$ cat src/rtl/pong_pkg.sv
// Shared Pong definitions: FSM state encoding, score width and default win target.
// The display driver imports this package for the score width.
package pong_pkg;

  localparam int unsigned SCORE_W       = 3;
  localparam int unsigned WIN_SCORE_DEF = 5;

  typedef logic [SCORE_W-1:0] score_t;

  typedef enum logic [1:0] {
    ST_IDLE  = 2'd0,
    ST_SERVE = 2'd1,
    ST_PLAY  = 2'd2,
    ST_OVER  = 2'd3
  } state_t;

  // Saturating increment: a score never exceeds the win target and never wraps.
  function automatic score_t score_inc(input score_t s, input score_t lim);
    return (s >= lim) ? lim : score_t'(s + score_t'(1));
  endfunction

endpackage

$ cat src/rtl/edge_rise.sv
// Rising-edge detector: one registered copy of the level input.
// A held-high level produces a single one-cycle pulse.
module edge_rise (
  input  logic clk,
  input  logic rst_n,
  input  logic i_level,
  output logic o_rise
);

  logic r_prev;

  always_ff @(posedge clk or negedge rst_n) begin
    if (!rst_n) begin
      r_prev <= 1'b0;
    end else begin
      r_prev <= i_level;
    end
  end

  assign o_rise = i_level & ~r_prev;

endmodule

$ cat src/rtl/score_keeper.sv
// Pong score keeper: serve countdown, goal scoring, win detection and restart.
// All outputs come straight from registers.
module score_keeper
  import pong_pkg::*;
#(
  parameter int unsigned WIN_SCORE    = WIN_SCORE_DEF,
  parameter int unsigned SERVE_CYCLES = 50_000_000
) (
  input  logic               clk,
  input  logic               rst_n,
  input  logic               player_goal,
  input  logic               cpu_goal,
  input  logic               new_game,
  output logic [SCORE_W-1:0] player_score,
  output logic [SCORE_W-1:0] cpu_score,
  output logic               serve_hold,
  output logic               serve_dir,
  output logic               game_over,
  output logic               winner
);

  localparam int unsigned      CNT_W    = (SERVE_CYCLES > 1) ? $clog2(SERVE_CYCLES) : 1;
  localparam logic [CNT_W-1:0] CNT_LOAD = CNT_W'(SERVE_CYCLES - 1);
  localparam score_t           WIN      = score_t'(WIN_SCORE);

  logic w_pg_rise;
  logic w_cg_rise;
  logic w_ng_rise;

  edge_rise u_pg_edge (.clk(clk), .rst_n(rst_n), .i_level(player_goal), .o_rise(w_pg_rise));
  edge_rise u_cg_edge (.clk(clk), .rst_n(rst_n), .i_level(cpu_goal),    .o_rise(w_cg_rise));
  edge_rise u_ng_edge (.clk(clk), .rst_n(rst_n), .i_level(new_game),    .o_rise(w_ng_rise));

  state_t           r_state;
  state_t           w_next;
  logic [CNT_W-1:0] r_cnt;
  logic [CNT_W-1:0] w_cnt_next;
  score_t           r_pscore;
  score_t           r_cscore;
  score_t           w_pscore_next;
  score_t           w_cscore_next;
  score_t           w_pscore_inc;
  score_t           w_cscore_inc;
  logic             r_dir;
  logic             w_dir_next;
  logic             r_winner;
  logic             w_winner_next;
  logic             r_hold;
  logic             r_over;
  logic             w_single_goal;

  assign w_pscore_inc  = score_inc(r_pscore, WIN);
  assign w_cscore_inc  = score_inc(r_cscore, WIN);
  assign w_single_goal = (r_state == ST_PLAY) && (w_pg_rise ^ w_cg_rise);

  always_ff @(posedge clk or negedge rst_n) begin
    if (!rst_n) begin
      r_state <= ST_IDLE;
    end else begin
      r_state <= w_next;
    end
  end

  always_comb begin
    w_next = r_state;
    unique case (r_state)
      ST_IDLE: begin
        if (w_ng_rise) w_next = ST_SERVE;
      end
      ST_SERVE: begin
        if (w_ng_rise)        w_next = ST_SERVE;
        else if (r_cnt == '0) w_next = ST_PLAY;
      end
      ST_PLAY: begin
        // new_game outranks goals; simultaneous goals just re-serve
        if (w_ng_rise)                   w_next = ST_SERVE;
        else if (w_pg_rise && w_cg_rise) w_next = ST_SERVE;
        else if (w_pg_rise)              w_next = (w_pscore_inc == WIN) ? ST_OVER : ST_SERVE;
        else if (w_cg_rise)              w_next = (w_cscore_inc == WIN) ? ST_OVER : ST_SERVE;
      end
      ST_OVER: begin
        if (w_ng_rise) w_next = ST_SERVE;
      end
      default: w_next = ST_IDLE;
    endcase
  end

  always_comb begin
    w_cnt_next    = r_cnt;
    w_pscore_next = r_pscore;
    w_cscore_next = r_cscore;
    w_dir_next    = r_dir;
    w_winner_next = r_winner;

    // The countdown reloads on every entry into SERVE, including a restart from within SERVE.
    if ((w_next == ST_SERVE) && ((r_state != ST_SERVE) || w_ng_rise)) begin
      w_cnt_next = CNT_LOAD;
    end else if ((r_state == ST_SERVE) && (r_cnt != '0)) begin
      w_cnt_next = r_cnt - CNT_W'(1);
    end

    if (w_ng_rise) begin
      w_pscore_next = '0;
      w_cscore_next = '0;
      w_dir_next    = 1'b1;
    end else if (w_single_goal && w_pg_rise) begin
      w_pscore_next = w_pscore_inc;
      w_dir_next    = 1'b1;
      if (w_pscore_inc == WIN) w_winner_next = 1'b0;
    end else if (w_single_goal && w_cg_rise) begin
      w_cscore_next = w_cscore_inc;
      w_dir_next    = 1'b0;
      if (w_cscore_inc == WIN) w_winner_next = 1'b1;
    end
  end

  always_ff @(posedge clk or negedge rst_n) begin
    if (!rst_n) begin
      r_cnt    <= '0;
      r_pscore <= '0;
      r_cscore <= '0;
      r_dir    <= 1'b1;
      r_winner <= 1'b0;
      r_hold   <= 1'b1;
      r_over   <= 1'b0;
    end else begin
      r_cnt    <= w_cnt_next;
      r_pscore <= w_pscore_next;
      r_cscore <= w_cscore_next;
      r_dir    <= w_dir_next;
      r_winner <= w_winner_next;
      r_hold   <= (w_next != ST_PLAY);
      r_over   <= (w_next == ST_OVER);
    end
  end

  assign player_score = r_pscore;
  assign cpu_score    = r_cscore;
  assign serve_hold   = r_hold;
  assign serve_dir    = r_dir;
  assign game_over    = r_over;
  assign winner       = r_winner;

endmodule

$ cat config.mk
export PLATFORM = ihp-sg13g2
export DESIGN_NAME = score_keeper
export DESIGN_NICKNAME = d
export VERILOG_FILES = /design/src/rtl/pong_pkg.sv /design/src/rtl/edge_rise.sv /design/src/rtl/score_keeper.sv
export SDC_FILE = /design/constraint.sdc
export NUM_CORES = 1
export LEC_CHECK = 0
export BUFFER_PORTS_ARGS = -buffer_cell sg13g2_buf_2
export CAP_MARGIN = 20
export CORE_ASPECT_RATIO = 0.7
export CORE_UTILIZATION = 30
export DETAILED_ROUTE_END_ITERATION = 8
export SLEW_MARGIN = 20
export SYNTH_ARGS = -nofsm -noshare
export SYNTH_HDL_FRONTEND = slang
export SYNTH_SLANG_ARGS = --single-unit
export TNS_END_PERCENT = 100
$ cat constraint.sdc
create_clock -name clk -period 1.45 [get_ports clk]
set_clock_uncertainty 0.15 [all_clocks]
set_input_delay 0 -clock clk [delete_from_list [all_inputs] [get_ports clk]]
set_output_delay 0 -clock clk [all_outputs]
set_load 0.03 [all_outputs]
* Word-level counts from Yosys, hierarchy flattened
Index checks and enable logic that the tools add are counted.
Cells by class: order comparisons 2, add/sub/neg operators 3, reductions and logical operators 19, equal/unequal tests 11, bitwise gates (word level) 8, multiplexer cells 26
Operators by type and width (number):
- 26-bit two-way mux | 2
- 26-bit logical NOT | 1
- 26-bit nonzero test | 1
- 26-bit by 1-bit subtractor with 26-bit output, second input constant | 1
- 3-bit two-way mux | 7
- 2-bit two-way mux | 9
- 2-bit nonzero test | 5
- 1-bit two-way mux | 7
- 3-bit by 1-bit adder with 3-bit output, second input constant | 2
- 2-bit equality test, second input constant | 3
- 3-bit equality test, second input constant | 2
- 3-bit greater-or-equal comparator, second input constant | 2
- 1-bit logical AND | 6
- 2-bit != test, second input constant | 3
- 2-bit one-hot mux with 3 select lines | 1
- 2-bit by 1-bit equality test with 1-bit output, second input constant | 2
- 1-bit NOT | 4
- 4-bit AND reduction | 1
- 1-bit bitwise AND | 3
- 3-bit nonzero test | 1
- 2-bit logical NOT | 1
- 2-bit by 1-bit != test with 1-bit output, second input constant | 1
- 2-bit AND reduction | 1
- 2-bit OR reduction | 1
- 2 further kinds | 2
Storage, ports and cells: output and inout bits 10, word-level logic and storage cells 80, register bits after elaboration 41

* Longest topological paths before layout
Gate-level depths: netlist of run 1.
depth in word-level cells 12, mapped depth 8, depth with buffers taken out 6

* By module
A second synthesis of run 1 with hierarchy kept.
Unflattened totals: cell total of the unflattened synthesis 253, area, all modules 4073.0 µm²
By module, submodules not included:
- score_keeper | times used 1, cells each 247, area each 3887.9 µm², sequential area each 1861.6 µm²
- edge_rise | times used 3, cells each 2, area each 61.7 µm², sequential area each 49.0 µm²

* Least setup slack after synthesis of run 1
Ideal clock, no wire load.
path kind register to register, from reg r_cnt[13], to reg r_cnt[16], library setup time 124 ps, clock period less this slack 1437 ps, data arrival time 1164 ps, slack 13 ps, buffers on the path 0, cell stages (with the launch flop) 7, required time 1176 ps, path through dfrbpq_1 > nor4_1 > nand4_1 > o21ai_1 > a221oi_1 > a21o_1 > a21oi_2
On the way: cells in the longest elaborated chain, start to end 7
RTL lines:
- start: declaration | line score_keeper.sv:36 | logic [CNT_W-1:0] r_cnt;
- start signal: assignment | line score_keeper.sv:127 | r_cnt <= w_cnt_next;
- parallel branches: the longest is 7 deep, another holds 26-bit by 1-bit subtractor with 26-bit output
Several ways; the timed one is not identified. The select of a mux whose other input is x is not followed. A chain may end at the register's enable or synchronous reset.

* Worst setup path in the final report of run 1
from reg r_cnt[14], to reg r_cnt[4]
On the way: cells in the longest elaborated chain, start to end 7
RTL lines:
- 26-bit logical NOT | line score_keeper.sv:72 | else if (r_cnt == '0) w_next = ST_PLAY;
- 2-bit two-way mux | line score_keeper.sv:72
- 2-bit two-way mux | line score_keeper.sv:71 | if (w_ng_rise) w_next = ST_SERVE;
- 2-bit one-hot mux with 3 select lines | line score_keeper.sv:66 | unique case (r_state)
- 2-bit by 1-bit equality test with 1-bit output | line score_keeper.sv:96 | if ((w_next == ST_SERVE) && ((r_state != ST_SERVE) || w_ng_rise)) begin
- 1-bit logical AND | line score_keeper.sv:96
- 26-bit two-way mux or 2-bit nonzero test (tied branches)
Parallel ways exist; a longest one is shown, timed or not.

==> results.md, run 1 <==
* Status: complete, but fails checks
* Failing checks: negative setup slack
* Area Overhead vs Synth at 23.5%
* Hold Crit Class: in2reg
* Leak at 485 nW
* Initial Utilization at 31.3%
* GPL Wtd Cong at 0.469
* Ports at 15
* Cells after Synth at ~240
* Worst slew pin tran at roughly 0.29 ns
* Largest cells by area after synthesis: dfrbpq_1 53%, nor2_1 5.9%, o21ai_1 5.7%
* Syn avg cell area at ~16 um2
* Grt ovf at 0
* Width of the die at ~170 um
* Initial antenna violation count at 0
* Starting DRT DRC Count at 112
* Fin crit period at 1.45 ns
* Worst path arrival time at between 1 and 1.5 ns
* Pwr dens at between 400 and 500 mW/mm2
* Router iterations before antenna repair at 4
* ANT cells at 0
* Vias in the first global route at 2,044
* WS Path Type: reg2reg
* Wire length after detailed routing at around 7 mm
* Die height at 129 um
* RSZ-0062 raised after global routing: yes
* Startpoint types: flop
* Switching Share at between 15 and 20%
* Slew Viols, Final at 0
* Fin area at around 0.0047 mm2
* Synth cell count leaders: 41 x dfrbpq_1, 31 x nor2_1, 24 x o21ai_1
* Gate power share at roughly 5.4%
* Die footprint at roughly 0.022 mm2
* Largest area contributor in the netlist: dfrbpq_1
* Max-fanout violation count at 0
* Core area at between 0.01 and 0.015 mm2
* Synth top area share at a little over half
* First-pass GRT wire length at about 12 mm
* Vias per cell at 5.84
* Synthesized area at 0.00382 mm2
* Post-synth cell types at 29
* Setup violations, final at 1
* Highest clock rate at about 700 MHz
* DRC at 0
* DP Area at around 0.0043 mm2
* CTS Root Cell: buf_4
* Post-DP HPWL at about 5.3 mm
* Clock power share at around a quarter
* Final hold viol count at 0
* Row cnt at 24
* Most numerous cell in the Yosys netlist: dfrbpq_1
* TritonCTS Buffers at 9
* Largest net degree at the start of global routing at 9
* Max_cap viols at 0
* Final Non-Filler Cells at 329
* Fin crit share at 100%
* Internal power at 1.78 mW
* Post-Syn Nets at ~240
* NumNets Final at around 330
* Register area share after synthesis at between 50% and 60%
* Placed cells at 300
* Maximum vdd drop at 15.5 mV
* Critical path endpoint category: flop
* Number of tapcells at 0
* Post-DRT Antenna Nets at 0
* Synth Warn # at 1
* CTS tree: built
* CTS sink cnt at between 40 and 50
* Worst slew margin relative to its limit at 88.4%
* Total track usage at 4.77%
* Via count at between 1,500 and 2,000
* Sequential share of power at 70.6%
* Crit-path max FO at 8
* I/O Buffers at 14
* Clock slew at reported path FFs at 0.04 ns
* Switch Pwr at around 340 uW
* Clock latency on the worst-skew pair at 0.24 ns
* Critical Path RT at 1.40 ns
* Main synth FF type: dfrbpq_1
* Wire per inst at between 20 and 25 um
* Fraction of layout instances using a drive strength above 1 at about 16%
* CTS Buffer Depth at 2
* CTS H-tree depth at 3
* Min setup slack post-route at -0.00222 ns
* Post-synthesis register bit count at 41
[final cells by class]
| type | count | area [um2] |
|---|---|---|
| clock buffers | 9 | 131 |
| clock inverters | 7 | 38.1 |
| fillers | 793 | 7480 |
| inverters | 16 | 87.1 |
| multi-input cells | 173 | 1730 |
| flip-flops and latches | 41 | 2010 |
| repair buffers | 83 | 719 |
[worst max-delay path, cell delays in order (launching register included)]
cell      delay [ns]
dfrbpq_1        0.19
nor4_2          0.17
nand4_1         0.17
o21ai_1         0.15
buf_2           0.12
a21oi_2         0.10
buf_8           0.11
and3_1          0.08
o21ai_1         0.08
[registers in the layout, summed over array words and instances (netlist names)]
register / flops
u_pg_edge.r_prev: 1
cpu_score: 3
r_state: 2
player_score: 3
u_ng_edge.r_prev: 1
winner: 1
game_over: 1
serve_hold: 1
r_cnt: 26
u_cg_edge.r_prev: 1
serve_dir: 1
[placed cells by master, fill, tap and decap left out, drive strengths merged, types with 3 or more instances in the layout]
master and count:
nor3 16, a22oi 5, nor2b 7, dfrbpq 41, a21o 7, nand2 15
o21ai 24, buf 88, a21oi 20, nand3 8, nand4 5, and3 4
nor2 31, nand3b 3, and2 5, a221oi 4, nand2b 7, dlygate4sd3 4
inv 23
[per-layer routing]
| layer | wire, um | track usage (%) |
|---|---|---|
| Metal2 | 3010 | 9.64 |
| Metal4 | 174 | 0 |
| Metal5 | 0 | 0 |
| Metal3 | 3800 | 9.36 |
[worst paths after layout]
path | start | slack [ns] | end | depth (start not counted)
setup / recovery | r_cnt[14]$_DFFE_PN0P_ | -0.002 | r_cnt[4]$_DFFE_PN0P_ | 8
hold / removal | cpu_goal | 0.1 | u_cg_edge.r_prev$_DFF_PN0_ | 2
setup reg to reg | r_cnt[14]$_DFFE_PN0P_ | -0.002 | r_cnt[4]$_DFFE_PN0P_ | 8
hold reg to reg | winner$_DFFE_PN0P_ | 0.16 | winner$_DFFE_PN0P_ | 2
max in group asynchronous | rst_n | 0.52 | cpu_score[1]$_DFFE_PN0P_ | 4
min in group asynchronous | rst_n | 0.20 | r_cnt[20]$_DFFE_PN0P_ | 2
[logic make-up (layout without fill, tap and decap cells)]
group / count (synthesis) / after routing / share of synthesized area (%)
mux: 2 / 2 / 0.951
compound gates: 60 / 60 / 16.0
simple gates: 107 / 107 / 25.3
buf+inv: 22 / 115 / 3.61
xor+xnor: 4 / 4 / 1.52
flops: 41 / 41 / 52.6
[through the flow]
stage | hold slack [ns] | TNS [ns] | utilization, % | setup slack, ns | power (mW)
detailed placement | -0.0471 | -0.350 | 35.4 | -0.0500 | 1.62
CTS | 0.0830 | 0 | 37.6 | 0.0111 | 2.14
global route | 0.0804 | -1.20 | 38.7 | -0.0958 | 2.20
floorplan | -0.118 | 0 | - | 0.0126 | 1.57
finish | 0.0996 | -0.00222 | 38.7 | -0.00222 | 2.13
global placement | -0.0457 | -0.315 | 35.4 | -0.0375 | 1.62
[power by group through the flow]
stage | combinational, mW | clock (mW) | sequential [mW]
final | 0.115 | 0.511 | 1.50
after global placement | 0.102 | 0 | 1.52
after floorplan | 0.0480 | 0 | 1.52
after global routing | 0.127 | 0.578 | 1.50
after CTS | 0.111 | 0.529 | 1.50
after detailed placement | 0.104 | 0 | 1.52
[repair_timing]
action / 4_1_cts / 5_1_grt
endpoints found under the hold margin: 11 / 0
setup buffers: 1 / 9
pin swaps: 1 / 24
setup endpoints to repair: 16 / 26
resized for setup: 4 / 17
hold buffers: 4 / 0
Note: power is estimated with default switching activity, not from simulation.
==> inputs of run 2 (changes only) <==
--- a/config.mk
+++ b/config.mk
@@ -8,8 +8,9 @@
 export BUFFER_PORTS_ARGS = -buffer_cell sg13g2_buf_2
 export CAP_MARGIN = 20
 export CORE_ASPECT_RATIO = 0.7
-export CORE_UTILIZATION = 30
+export CORE_UTILIZATION = 53
 export DETAILED_ROUTE_END_ITERATION = 8
+export PLACE_DENSITY = 0.77
 export SLEW_MARGIN = 20
 export SYNTH_ARGS = -nofsm -noshare
 export SYNTH_HDL_FRONTEND = slang
==> run 2 against run 1 <==
Against the previous run: the run still ends with negative setup slack unresolved; die area decreased by 34%; via count increased by 2.4%; clock-buffer cell count unchanged; largest cell class unchanged; largest power group unchanged; hold slack got worse by 0.050 ns; global-route usage increased by 2.6 points; critical path depth decreased by 1.
==> results.md, run 2 (synthesis results as in run 1) <==
* R2R Setup Slk at -0.07 ns
* WL Metal2 at approximately 3.6 mm
* Critical Path Slowest Stage Cell: a221oi_1
* CTS H-tree depth at 3
* Total track usage at 7.38%
* Initial Utilization at 55.7%
* Grt ovf at 0
* Pwr dens at 447 mW/mm2
* Internal power at ~1.8 mW
* CTS Buffer Depth at 2
* Final Non-Filler Cells at about 330
* Post-DP HPWL at 5.23 mm
* Worst path arrival time at around 1.5 ns
* Vias in the first global route at 1,993
* Gate power share at 5.8%
* Fraction of layout instances using a drive strength above 1 at around 17%
* Fin crit period at approximately 1.5 ns
* Max-fanout violation count at 0
* Reg2reg path depth at 7
* Crit-path max FO at 5
* Status: complete, but fails checks
* Failing checks: negative setup slack
* Ports at 15
* Setup violations, final at 8
* Critical R2R Launch: u_cg_edge.r_prev$_DFF_PN0_
* Routed wl Metal4 at around 230 um
* WS Path Type: reg2reg
* Vias per cell at 5.94
* Die height at 106 um
* Hold Path Sink: cpu_score[0]$_DFFE_PN0P_
* Placed cells at approximately 300
* CTS sink cnt at roughly 40
* Total power at around 2.1 mW
* Hold Crit Class: in2reg
* GPL Wtd Cong at 0.457
* Via count at around 2,000
* Min setup slack post-route at -0.0720 ns
* ANT cells at 0
* Critical Path RT at 1.40 ns
* Switch Pwr at 338 uW
* Row cnt at 18
* NumNets Final at approximately 330
* Die footprint at 0.0145 mm2
* Core area at 0.00686 mm2
* Max_cap viols at 0
* Clock slew at reported path FFs at ~0.050 ns
* Worst slew margin relative to its limit at between 80% and 90%
* Ordered list of cells on the worst path: nor2b_1, o21ai_1, nor2b_2, a221oi_1, buf_2, nand2_2, a21oi_2
* Clock latency on the worst-skew pair at roughly 0.23 ns
* DRC at 0
* Slew Viols, Final at 0
* Biggest register: r_cnt
* Switching Share at about 16%
* Critical path endpoint category: flop
* TritonCTS Buffers at 9
* Worst slew pin tran at approximately 0.31 ns
* Highest clock rate at about 660 MHz
* Reg-to-Reg End: r_cnt[16]$_DFFE_PN0P_
* Wire per inst at around 22 um
* Starting DRT DRC Count at 133
* Width of the die at around 140 um
* Sequential share of power at between 70% and 80%
* Startpoint types: flop
* Largest register FFs at 26
* Post-DRT Antenna Nets at 0
* Hold Crit Start: cpu_goal
* WHS Path Cells at 6
* Leak at about 160 nW
* Initial antenna violation count at 0
* Slowest stage delay, CP at 0.31 ns
* Most frequent cells in the layout: 52 x buf_1, 39 x dfrbpq_1, 30 x nor2_1
* RSZ-0062 raised after global routing: yes
* Clock power share at a little under a quarter
* Most common cell after layout, fill and taps aside: buf_1
* Final hold viol count at 0
* DR WL Metal3 at between 3 and 4 mm
* Area Overhead vs Synth at 24.7%
* Router iterations before antenna repair at 5
* Largest net degree at the start of global routing at 9
* CTS Root Cell: buf_4
* Wire length after detailed routing at 7.19 mm
* CTS tree: built
* Number of tapcells at 0
* Maximum vdd drop at 3.98 mV
* I/O Buffers at 14
* Fin crit share at 105%
* First-pass GRT wire length at 11.9 mm
run 2: cell types whose count changed in the layout (fill, tap and decap cells not counted), moves of 2 or more:
cell	previous run	this run
buf_1	54	52
a21oi_2	3	5
a21oi_1	17	15
buf_4	10	12
run 2: worst max path at each step:
stage	from	end	slack (ns)
after floorplan	r_cnt[13]$_DFFE_PN0P_	r_cnt[16]$_DFFE_PN0P_	0.01
after global placement	r_cnt[4]$_DFFE_PN0P_	r_cnt[23]$_DFFE_PN0P_	-0.01
after detailed placement	r_cnt[12]$_DFFE_PN0P_	r_cnt[16]$_DFFE_PN0P_	-0.09
after CTS	u_pg_edge.r_prev$_DFF_PN0_	r_cnt[16]$_DFFE_PN0P_	0.000008
after global routing	u_cg_edge.r_prev$_DFF_PN0_	r_cnt[16]$_DFFE_PN0P_	-0.16
final	u_cg_edge.r_prev$_DFF_PN0_	r_cnt[16]$_DFFE_PN0P_	-0.07
run 2: timing repair:
item / 4_1_cts / 5_1_grt
pin swaps: 8 / 13
endpoints found under the setup margin: 14 / 30
gates resized for setup: 7 / 13
hold endpoints to repair: 10 / 0
hold buffers: 5 / 0
setup buffers: 7 / 6
run 2: per-stage QoR:
| stage | util [%] | setup slack (ns) | area, um2 | hold WS, ns | setup TNS, ns |
|---|---|---|---|---|---|
| final | 69.4 | -0.0720 | 4760 | 0.0501 | -0.253 |
| after global routing | 69.4 | -0.157 | 4760 | 0.0782 | -2.44 |
| after CTS | 68.0 | 0.00000844 | 4660 | 0.0266 | 0 |
| after detailed placement | 62.9 | -0.0887 | 4320 | -0.0441 | -0.346 |
| after global placement | 62.9 | -0.0119 | 4320 | -0.0459 | -0.0300 |
| after floorplan | - | 0.0126 | 3820 | -0.118 | 0 |
run 2: final cells by class:
cell class	count	area, um2
inverter	16	87.1
timing repair buffer	85	758
fill	343	2100
multi-input combinational	173	1730
clock buffer	9	131
clock inverter	7	38.1
sequential	41	2010
run 2: power by group through the flow:
stage,Clock [mW],Sequential (mW),Combinational [mW]
floorplan,0,1.52,0.0480
global placement,0,1.52,0.103
detailed placement,0,1.52,0.106
CTS,0.517,1.50,0.116
global route,0.564,1.50,0.135
finish,0.503,1.50,0.123
run 2: metal layers:
layer	GRT usage [%]	up-vias	part of all wire (%)
Metal1	-	1045	-
Metal5	0	-	0
Metal2	17.8	876	51
Metal3	12.3	45	46
Metal4	0	0	3.2
run 2: worst max-delay path: cells and delay by family (launching register included):
kind	cells	cell delay [ns]
buffers and inverters	1	0.17
and+or+nand+nor	3	0.35
DFF	1	0.18
AOI/OAI and AO/OA	3	0.53
